--- src/rtl/uart_pkg.sv ---
// Shared definitions for the UART subsystem reset controller: sequencer state
// encoding and the default hold/stagger timing.
package uart_pkg;

    typedef enum logic [1:0] {
        ST_HOLD    = 2'd0,
        ST_RELEASE = 2'd1,
        ST_RUN     = 2'd2
    } seq_state_t;

    localparam int DEF_N_STAGES    = 3;
    localparam int DEF_HOLD_CYC    = 16;
    localparam int DEF_STAGGER_CYC = 4;
    localparam int DEF_CW          = 8;

    function automatic int max_cyc(input int a, input int b);
        return (a > b) ? a : b;
    endfunction

endpackage

--- src/rtl/rst_sequencer_if.sv ---
// Warm-reset handshake and sequenced reset outputs of the UART reset controller,
// plus the sequencer state for observation.
interface rst_sequencer_if
    import uart_pkg::*;
#(
    parameter int N_STAGES = DEF_N_STAGES
);
    // Handshake: the requester raises sw_rst_req (level) while sys_ready is high; the
    // sequencer takes it on the next clock edge and later answers with a one-cycle
    // sw_rst_ack, at which point the requester drops sw_rst_req. A request seen outside
    // RUN is ignored, not queued.
    logic                sw_rst_req;
    logic                sw_rst_ack;
    logic [N_STAGES-1:0] stage_rst;
    logic                sys_ready;
    logic                seq_busy;
    seq_state_t          state;

    modport master (
        output sw_rst_req,
        input  sw_rst_ack, stage_rst, sys_ready, seq_busy, state
    );

    modport slave (
        input  sw_rst_req,
        output sw_rst_ack, stage_rst, sys_ready, seq_busy, state
    );

endinterface

--- src/rtl/rst_sync_2ff.sv ---
// Two-flop reset synchronizer: asserts asynchronously with rst low, deasserts
// rst_s (active high) on the second clock edge after rst rises.
module rst_sync_2ff (
    input  logic clk,
    input  logic rst,
    output logic rst_s
);

    logic [1:0] sync_q;

    always_ff @(posedge clk or negedge rst) begin
        if (!rst) begin
            sync_q <= 2'b00;
        end else begin
            sync_q <= {sync_q[0], 1'b1};
        end
    end

    assign rst_s = ~sync_q[1];

endmodule

--- src/rtl/rst_sequencer.sv ---
// UART subsystem reset controller: holds every block in reset, then releases the
// per-block resets one by one; a warm reset from software replays the same sequence.
module rst_sequencer
    import uart_pkg::*;
#(
    parameter int N_STAGES    = DEF_N_STAGES,
    parameter int HOLD_CYC    = DEF_HOLD_CYC,
    parameter int STAGGER_CYC = DEF_STAGGER_CYC,
    parameter int CW          = DEF_CW
) (
    input  logic            clk,
    input  logic            rst,
    rst_sequencer_if.slave  bus
);

    localparam int SW = $clog2(N_STAGES + 1);

    localparam logic [CW-1:0]       HOLD_T  = CW'(HOLD_CYC - 1);
    localparam logic [CW-1:0]       STAG_T  = CW'(STAGGER_CYC - 1);
    localparam logic [SW-1:0]       STG_END = SW'(N_STAGES);
    localparam logic [N_STAGES-1:0] ONE     = N_STAGES'(1);

    logic                rst_s;
    seq_state_t          state_q;
    logic [CW-1:0]       cnt_q;
    logic [SW-1:0]       stg_q;
    logic                sw_flag_q;
    logic [N_STAGES-1:0] stage_rst_q;
    logic                sys_ready_q;
    logic                seq_busy_q;
    logic                ack_q;

    rst_sync_2ff u_sync (
        .clk   (clk),
        .rst   (rst),
        .rst_s (rst_s)
    );

    // While the synchronizer still holds rst_s, the sequencer sits at its reset values.
    always_ff @(posedge clk or negedge rst) begin
        if (!rst) begin
            state_q     <= ST_HOLD;
            cnt_q       <= '0;
            stg_q       <= '0;
            sw_flag_q   <= 1'b0;
            stage_rst_q <= '1;
            sys_ready_q <= 1'b0;
            seq_busy_q  <= 1'b1;
            ack_q       <= 1'b0;
        end else if (rst_s) begin
            state_q     <= ST_HOLD;
            cnt_q       <= '0;
            stg_q       <= '0;
            sw_flag_q   <= 1'b0;
            stage_rst_q <= '1;
            sys_ready_q <= 1'b0;
            seq_busy_q  <= 1'b1;
            ack_q       <= 1'b0;
        end else begin
            ack_q <= 1'b0;
            case (state_q)
                ST_HOLD: begin
                    if (cnt_q == HOLD_T) begin
                        cnt_q       <= '0;
                        stage_rst_q <= stage_rst_q & ~ONE;
                        stg_q       <= SW'(1);
                        state_q     <= ST_RELEASE;
                    end else begin
                        cnt_q <= cnt_q + 1'b1;
                    end
                end
                ST_RELEASE: begin
                    // Once the last stage is out, spend one edge entering RUN.
                    if (stg_q == STG_END) begin
                        cnt_q       <= '0;
                        state_q     <= ST_RUN;
                        sys_ready_q <= 1'b1;
                        seq_busy_q  <= 1'b0;
                        ack_q       <= sw_flag_q;
                        sw_flag_q   <= 1'b0;
                    end else if (cnt_q == STAG_T) begin
                        cnt_q       <= '0;
                        stage_rst_q <= stage_rst_q & ~(ONE << stg_q);
                        stg_q       <= stg_q + 1'b1;
                    end else begin
                        cnt_q <= cnt_q + 1'b1;
                    end
                end
                ST_RUN: begin
                    if (bus.sw_rst_req) begin
                        cnt_q       <= '0;
                        stg_q       <= '0;
                        sw_flag_q   <= 1'b1;
                        stage_rst_q <= '1;
                        sys_ready_q <= 1'b0;
                        seq_busy_q  <= 1'b1;
                        state_q     <= ST_HOLD;
                    end
                end
                default: begin
                    state_q <= ST_HOLD;
                end
            endcase
        end
    end

    assign bus.stage_rst  = stage_rst_q;
    assign bus.sys_ready  = sys_ready_q;
    assign bus.seq_busy   = seq_busy_q;
    assign bus.sw_rst_ack = ack_q;
    assign bus.state      = state_q;

endmodule
--- src/flat_wrapper.sv ---
// flat-port wrapper written by rule: the top's interface ports become plain ports
module rst_sequencer_flat import uart_pkg::*;
#(
    parameter int N_STAGES    = DEF_N_STAGES,
    parameter int HOLD_CYC    = DEF_HOLD_CYC,
    parameter int STAGGER_CYC = DEF_STAGGER_CYC,
    parameter int CW          = DEF_CW
)
  (clk, rst, bus_sw_rst_req, bus_sw_rst_ack, bus_stage_rst, bus_sys_ready, bus_seq_busy, bus_state);
  rst_sequencer_if #(.N_STAGES(N_STAGES)) bus_i ();
  input  logic clk;
  input  logic rst;
  input wire logic [$bits(bus_i.sw_rst_req)-1:0] bus_sw_rst_req;
  output wire logic [$bits(bus_i.sw_rst_ack)-1:0] bus_sw_rst_ack;
  output wire logic [$bits(bus_i.stage_rst)-1:0] bus_stage_rst;
  output wire logic [$bits(bus_i.sys_ready)-1:0] bus_sys_ready;
  output wire logic [$bits(bus_i.seq_busy)-1:0] bus_seq_busy;
  output wire logic [$bits(bus_i.state)-1:0] bus_state;
  assign bus_i.sw_rst_req = bus_sw_rst_req;
  assign bus_sw_rst_ack = bus_i.sw_rst_ack;
  assign bus_stage_rst = bus_i.stage_rst;
  assign bus_sys_ready = bus_i.sys_ready;
  assign bus_seq_busy = bus_i.seq_busy;
  assign bus_state = bus_i.state;
  rst_sequencer #(.N_STAGES(N_STAGES), .HOLD_CYC(HOLD_CYC), .STAGGER_CYC(STAGGER_CYC), .CW(CW)) u_core (.clk(clk), .rst(rst), .bus(bus_i));
endmodule
--- config.mk ---
export PLATFORM = ihp-sg13g2
export DESIGN_NAME = rst_sequencer_flat
export DESIGN_NICKNAME = d
export VERILOG_FILES = /design/src/rtl/uart_pkg.sv /design/src/rtl/rst_sequencer_if.sv /design/src/rtl/rst_sync_2ff.sv /design/src/rtl/rst_sequencer.sv /design/src/flat_wrapper.sv
export SDC_FILE = /design/constraint.sdc
export NUM_CORES = 1
export LEC_CHECK = 0
export BUFFER_PORTS_ARGS = -buffer_cell sg13g2_buf_2
export CAP_MARGIN = 20
export CORE_AREA = 22 22 85 88
export DETAILED_ROUTE_END_ITERATION = 12
export DIE_AREA = 0 0 107 110
export PLACE_DENSITY = 0.68
export SLEW_MARGIN = 20
export SYNTH_ARGS = -nofsm -noshare
export SYNTH_HDL_FRONTEND = slang
export SYNTH_SLANG_ARGS = --single-unit
--- constraint.sdc ---
create_clock -name clk -period 1.6 [get_ports clk]
set_clock_uncertainty 0.2 [all_clocks]
set_input_delay 0.32 -clock clk [delete_from_list [all_inputs] [get_ports clk]]
set_output_delay 0.32 -clock clk [all_outputs]
set_load 0.005 [all_outputs]
==> flow_summary_export.csv, run 1 <==
group,metric,value,unit
run_status,status,"complete, no violations",
grt,grt_overflow,0,
setup_path,required,1470,ps
detailed_routing,avgRoutedWirePerCell,21.63,um
timing,timing.final.crit_share,88.70,%
die,die_w,107,um
clock_network,cts.clk_slew.worst_paths,80,ps
timing,worst-slew-pin-transition,264.4,ps
grt,antenna_found_initial,0,
synthesis,syn_nets,123,
synthesis,synthCells,120,
detailed_routing,drt-initial-drc-count,68,
timing,drv_fanout,0,
synthesis,synthesis.area,1963,um^2
worst_hold_path,min_path_type,"reg2reg",
worst_hold_path,whs_path_depth,1,
die,io_pins,11,
synthesis,synth-seq-cells,21,
detailed_routing,wirelength,3093,um
placement,dp_hpwl,2394,um
grt,grt_pass1_wl,4996,um
setup_path,crit_fanout,7,
die,core_area,4041,um^2
timing,max_freq,0.7046,GHz
flow_run,maxCapViolations,0,
cells_and_area,ff_latch_area,1029,um^2
timing,slew_viol_final,0,
clock_network,tritoncts,"done",
cells_and_area,area_growth,9.982,%
die,taps,0,
grt,grt_use_total,3.972,%
setup_path,endpoint_kind,"flop",
synthesis,ys_seq_area_share,52.40,%
cells_and_area,antenna_cells,0,
pwr,power,0.0009459,W
detailed_routing,num_vias,906,
cells_and_area,final_cell_mix,"dfrbpq_1 (21), buf_2 (15), nor2_1 (14), inv_1 (12)",
timing,period_needed,1419,ps
pwr,p_leak,125.7,nW
timing,rsz0062_at_grt,"no",
grt,grt_max_degree,9,
die,start_util,48.59,%
cells_and_area,multi_input_area,854.6,um^2
timing,setup_viol,0,
timing,timing.slew.headroom,89.45,%
placement,numPortBuffers,10,
cells_and_area,nets,145,
cells_and_area,drive_above_1_share,13.29,%
clock_network,cts_setup_buffers,0,
setup_path,crit_arrival,1290,ps
grt,grt_pass1_vias,892,
clock_network,htree_levels,2,
timing,hold_viol_final,0,
clock_network,cts-root-buf,"buf_2",
placement,gp_congestion,0.4832,
detailed_routing,drc,0,
detailed_routing,first_pass_iters,4,
cells_and_area,fillers,233,
clock_network,clk_latency,200,ps
setup_path,r2r_cells,5,
synthesis,synth_cell_types,28,
cells_and_area,final_util,53.44,%
detailed_routing,drtAntennaViolNets,0,
die,dieArea,11770,um^2
clock_network,ctsLongestPathBuffers,2,
setup_path,startpoint_type,"flop",
clock_network,cts_buffers,5,
setup_path,path_class,"reg2reg",
die,rows,17,
clock_network,clock_sink_count,21,
detailed_routing,routed_via_density,6.336,
timing,setup_tns,0,ps
synthesis,synth_ff_type,"dfrbpq_1",
synthesis,yosys_warnings,1,
cells_and_area,mostFrequentLayoutCell,"dfrbpq_1",
die,dieHeight,110,um
pwr,ir_worst_vdd,2.979,mV
pwr,p_per_area,438.1,nW/um^2
synthesis,syn_area_per_cell,16.36,um^2
logic make-up after synthesis:
| family | synth area share [%] |
|---|---|
| xor gates and xnor gates | 3.697 |
| and+or+nand+nor | 24.86 |
| muxes | 1.849 |
| DFF | 52.40 |
| other | 0.3697 |
| buffers and inverters | 3.697 |
| AOI/OAI and AO/OA | 13.12 |
final timing paths:
kind | from | end | slack (ps)
max | u_core.cnt_q[0]$_DFFE_PN0P_ | u_core.cnt_q[7]$_DFFE_PN0P_ | 180
min | u_core.sw_flag_q$_DFFE_PN0P_ | u_core.bus.sw_rst_ack$_DFF_PN0_ | 90
max reg2reg | u_core.cnt_q[0]$_DFFE_PN0P_ | u_core.cnt_q[7]$_DFFE_PN0P_ | 180
min reg2reg | u_core.sw_flag_q$_DFFE_PN0P_ | u_core.bus.sw_rst_ack$_DFF_PN0_ | 90
max in group asynchronous | rst | u_core.cnt_q[2]$_DFFE_PN0P_ | 750
min in group asynchronous | rst | u_core.bus.seq_busy$_DFFE_PN1P_ | 150
per-stage QoR:
stage / instance area, um^2 / setup WS (ps) / instances / hold WS, ps
2_1_floorplan: 1963 / 385.1 / 120 / -16.42
3_3_place_gp: 2081 / 284.5 / 134 / -15.05
3_5_place_dp: 2081 / 247.7 / 134 / -12.02
4_1_cts: 2159 / 208.8 / 143 / 94.06
5_1_grt: 2159 / 58.83 / 143 / 106.7
6_report: 2159 / 180.8 / 143 / 91.20
where the power goes:
| part | internal (W) | total, W | switching (W) |
|---|---|---|---|
| clock network | 0.0000682 | 0.000184 | 0.000115 |
| registers | 0.000715 | 0.000725 | 0.00000946 |
| logic | 0.0000150 | 0.0000376 | 0.0000226 |
cell usage after synthesis (2+ instances only):
master | number | area share [%]
o21ai_1 | 8 | 3.7
nand2_1 | 6 | 2.2
mux2_1 | 2 | 1.8
nand2b_1 | 6 | 2.8
buf_1 | 2 | 0.74
a22oi_1 | 2 | 1.1
dfrbpq_1 | 21 | 52
nor3_1 | 3 | 1.4
nor2b_1 | 2 | 0.92
nor2_1 | 14 | 5.2
a221oi_1 | 2 | 1.5
nand4_1 | 4 | 2.2
xor2_1 | 4 | 3.0
and2_1 | 9 | 4.2
a21oi_1 | 9 | 4.2
a21o_1 | 3 | 1.9
inv_1 | 9 | 2.5
nand3_1 | 4 | 1.8
routing by layer:
metal   global-route usage (%)  wire length, um
Metal3                   6.752             1460
Metal4                       0               89
Metal2                   9.395             1544
Metal5                       0                0
state kept, by name (all words and copies together), names as in the netlist:
name and cells:
u_core.bus.sw_rst_ack 1, u_core.bus.seq_busy 1, u_core.bus.stage_rst 3, u_core.sw_flag_q 1, u_core.stg_q 2, u_core.bus.sys_ready 1
u_core.u_sync.sync_q 2, u_core.cnt_q 8, u_core.bus.state 2
layout make-up:
class	instances	area share (%)
tie cells	1	0.3361
inverters	9	2.269
clock buffers	5	2.101
multi-input cells	86	39.58
flip-flops and latches	21	47.65
clock inverters	3	0.7563
repair buffers	18	7.311
repair_timing:
action | CTS | global route
resized for setup | 0 | 0
hold buffers | 1 | 0
setup endpoints to repair | 0 | 0
hold endpoints to repair | 1 | 0
critical path: stages, from the launching register on:
cell and delay [ps]:
dfrbpq_1 260, nand4_1 250, a21oi_1 230, nand4_1 170, xor2_1 120, nor2_1 60
No activity file was read; power rests on OpenSTA's default activity.
==> run 2, diff against run 1 <==
--- a/config.mk
+++ b/config.mk
@@ -5,12 +5,12 @@
 export SDC_FILE = /design/constraint.sdc
 export NUM_CORES = 1
 export LEC_CHECK = 0
-export BUFFER_PORTS_ARGS = -buffer_cell sg13g2_buf_2
 export CAP_MARGIN = 20
 export CORE_AREA = 22 22 85 88
 export DETAILED_ROUTE_END_ITERATION = 12
 export DIE_AREA = 0 0 107 110
-export PLACE_DENSITY = 0.68
+export DONT_BUFFER_PORTS = 1
+export PLACE_DENSITY = 0.65
 export SLEW_MARGIN = 20
 export SYNTH_ARGS = -nofsm -noshare
 export SYNTH_HDL_FRONTEND = slang
==> run 2 against run 1 <==
Compared with the run above: first-iteration DRC count decreased by 60%; total power decreased by 0.66%; critical path depth unchanged; the run now ends with fanout limit unresolved; count of clock-buffer cells in the layout unchanged; clock power decreased by 2%; design area decreased by 4.7%.
==> flow_summary_export.csv, run 2 (synthesized netlist as in run 1, its figures left out) <==
group,metric,value,unit
die,taps,0,
die,core_area,4041,um^2
clock_network,clk_latency,200,ps
timing,rsz0062_at_grt,"no",
setup_path,path_delay_family,"simple AND/OR/NAND/NOR gates",
timing,setup_viol,0,
pwr,p_per_area,456.7,nW/um^2
timing,timing.slew.headroom,84.10,%
setup_path,r2r_cells,5,
setup_path,required,1450,ps
setup_path,crit_arrival,1300,ps
cells_and_area,final_cells,130,
cells_and_area,multi_input_area,854.6,um^2
worst_hold_path,whs_endpoint,"u_core.u_sync.sync_q[1]$_DFF_PN0_",
run_status,status,"finished with violations",
cells_and_area,largest_reg_flops,8,
timing,period_needed,1450,ps
die,start_util,48.59,%
timing,worst-slew-pin-transition,398.6,ps
setup_path,r2r-end,"u_core.stg_q[1]$_DFFE_PN0P_",
pwr,p_leak,131.0,nW
cells_and_area,ff_latch_area,1029,um^2
setup_path,path_class,"reg2reg",
setup_path,critical_path_depth,5,
grt,grt_use_total,3.774,%
clock_network,ctsLongestPathBuffers,2,
grt,grt_max_degree,22,
setup_path,crit_fanout,7,
run_status,violations,"fanout limit",
clock_network,cts-root-buf,"buf_2",
detailed_routing,avgRoutedWirePerCell,22.76,um
setup_path,timing.rr.start,"u_core.cnt_q[0]$_DFFE_PN0P_",
cells_and_area,nets,132,
cells_and_area,mostFrequentLayoutCell,"dfrbpq_1",
timing,whs,1.760,ps
worst_hold_path,whs_path_depth,0,
detailed_routing,maxUsedRoutingLayer,"Metal4",
clock_network,cts.clk_slew.worst_paths,60,ps
worst_hold_path,hold_start,"u_core.u_sync.sync_q[0]$_DFF_PN0_",
clock_network,clock_sink_count,21,
detailed_routing,drc,0,
setup_path,critPathBufInv,0,
placement,numPortBuffers,0,
grt,grt_pass1_wl,4744,um
die,dieArea,11770,um^2
detailed_routing,num_vias,804,
cells_and_area,largest_register,"u_core.cnt_q",
clock_network,cts_buffers,5,
setup_path,r2r_setup_slack,150,ps
detailed_routing,drtAntennaViolNets,0,
timing,hold_viol_final,0,
detailed_routing,first_pass_iters,4,
cells_and_area,drive_above_1_share,7.692,%
cells_and_area,final_cell_mix,"dfrbpq_1 (21), nor2_1 (14), inv_1 (12), and2_1 (9), a21oi_1 (9)",
flow_run,maxCapViolations,0,
cells_and_area,area_growth,4.806,%
timing,drv_fanout,1,
placement,dp_cells,120,
timing,setup_tns,0,ps
die,io_pins,11,
clock_network,htree_levels,2,
detailed_routing,drt-initial-drc-count,27,
placement,gp_congestion,0.4915,
clock_network,tritoncts,"done",
die,rows,17,
setup_path,startpoint_type,"flop",
die,dieHeight,110,um
setup_path,cpPeakStageDelay,270,ps
detailed_routing,wirelength,2959,um
setup_path,endpoint_kind,"flop",
grt,grt_overflow,0,
worst_hold_path,min_path_type,"reg2reg",
cells_and_area,antenna_cells,0,
die,die_w,107,um
cells_and_area,fillers,238,
timing,max_freq,0.6897,GHz
pwr,ir_worst_vdd,3.241,mV
setup_path,worstPathCellList,"nand4_1, nand2b_1, a21oi_2, nand3_1, a221oi_1",
detailed_routing,wl_metal2,1444,um
timing,slew_viol_final,0,
detailed_routing,routed_via_density,6.185,
grt,grt_pass1_vias,852,
setup_path,critical-path-slowest-cell,"dfrbpq_1",
timing,timing.final.crit_share,90.62,%
placement,dp_hpwl,2205,um
detailed_routing,wl_metal3,1497,um
grt,antenna_found_initial,0,
detailed_routing,metal4_wirelength,18,um
==> run 2: changes by cell type in the layout (fill, tap and decap cells not counted), sizes merged <==
cell         previous run  this run
dlygate4sd3             1         2
buf                    22         8
==> run 2: repair_timing <==
item,CTS,global route
hold buffers,0,2
gates resized for setup,0,0
setup buffers,0,0
endpoints found under the hold margin,0,15
==> run 2: worst reg2reg max path: cells and delay by family (launching register included) <==
family          cells  stage delay [ps]
flops               1              270
compound gates      2              280
simple gates        3              570
==> run 2: worst max-delay path by stage <==
stage / startpoint / end / slack (ps)
after floorplan: u_core.cnt_q[4]$_DFFE_PN0P_ / u_core.stg_q[0]$_DFFE_PN0P_ / 390
after global placement: u_core.cnt_q[0]$_DFFE_PN0P_ / u_core.stg_q[1]$_DFFE_PN0P_ / 220
after detailed placement: u_core.cnt_q[0]$_DFFE_PN0P_ / u_core.cnt_q[7]$_DFFE_PN0P_ / 210
after CTS: u_core.cnt_q[0]$_DFFE_PN0P_ / u_core.stg_q[1]$_DFFE_PN0P_ / 200
after global routing: u_core.cnt_q[0]$_DFFE_PN0P_ / u_core.stg_q[1]$_DFFE_PN0P_ / 80
final: u_core.cnt_q[0]$_DFFE_PN0P_ / u_core.stg_q[1]$_DFFE_PN0P_ / 150
==> run 2: cell type report <==
class,instances,area share [%]
clock buffer,5,2.205
clock inverter,3,0.7937
inverter,9,2.381
multi-input combinational,86,41.53
sequential,21,50.00
tie,1,0.3527
timing repair buffer,5,2.734
==> run 2: routing by layer <==
layer	global-route usage (%)	vias up
Metal5	0	-
Metal1	-	440
Metal4	0	0
Metal2	7.761	355
Metal3	7.325	9
==> run 2: stage by stage <==
stage	total power [W]	util [%]	worst slack [ps]	area, um^2
6_report	0.0009397	50.92	150.1	2058
5_1_grt	0.0009678	50.92	76.36	2058
4_1_cts	0.0009375	50.11	195.9	2025
3_5_place_dp	0.0007634	48.59	214.1	1963
3_3_place_gp	0.0007636	48.59	223.0	1963
2_1_floorplan	0.0007566	-	385.1	1963
==> run 2: report_power, final <==
part           internal [W]  switching, W
logic             0.0000132     0.0000204
clock network     0.0000680      0.000112
registers          0.000716     0.0000103
total              0.000797      0.000142
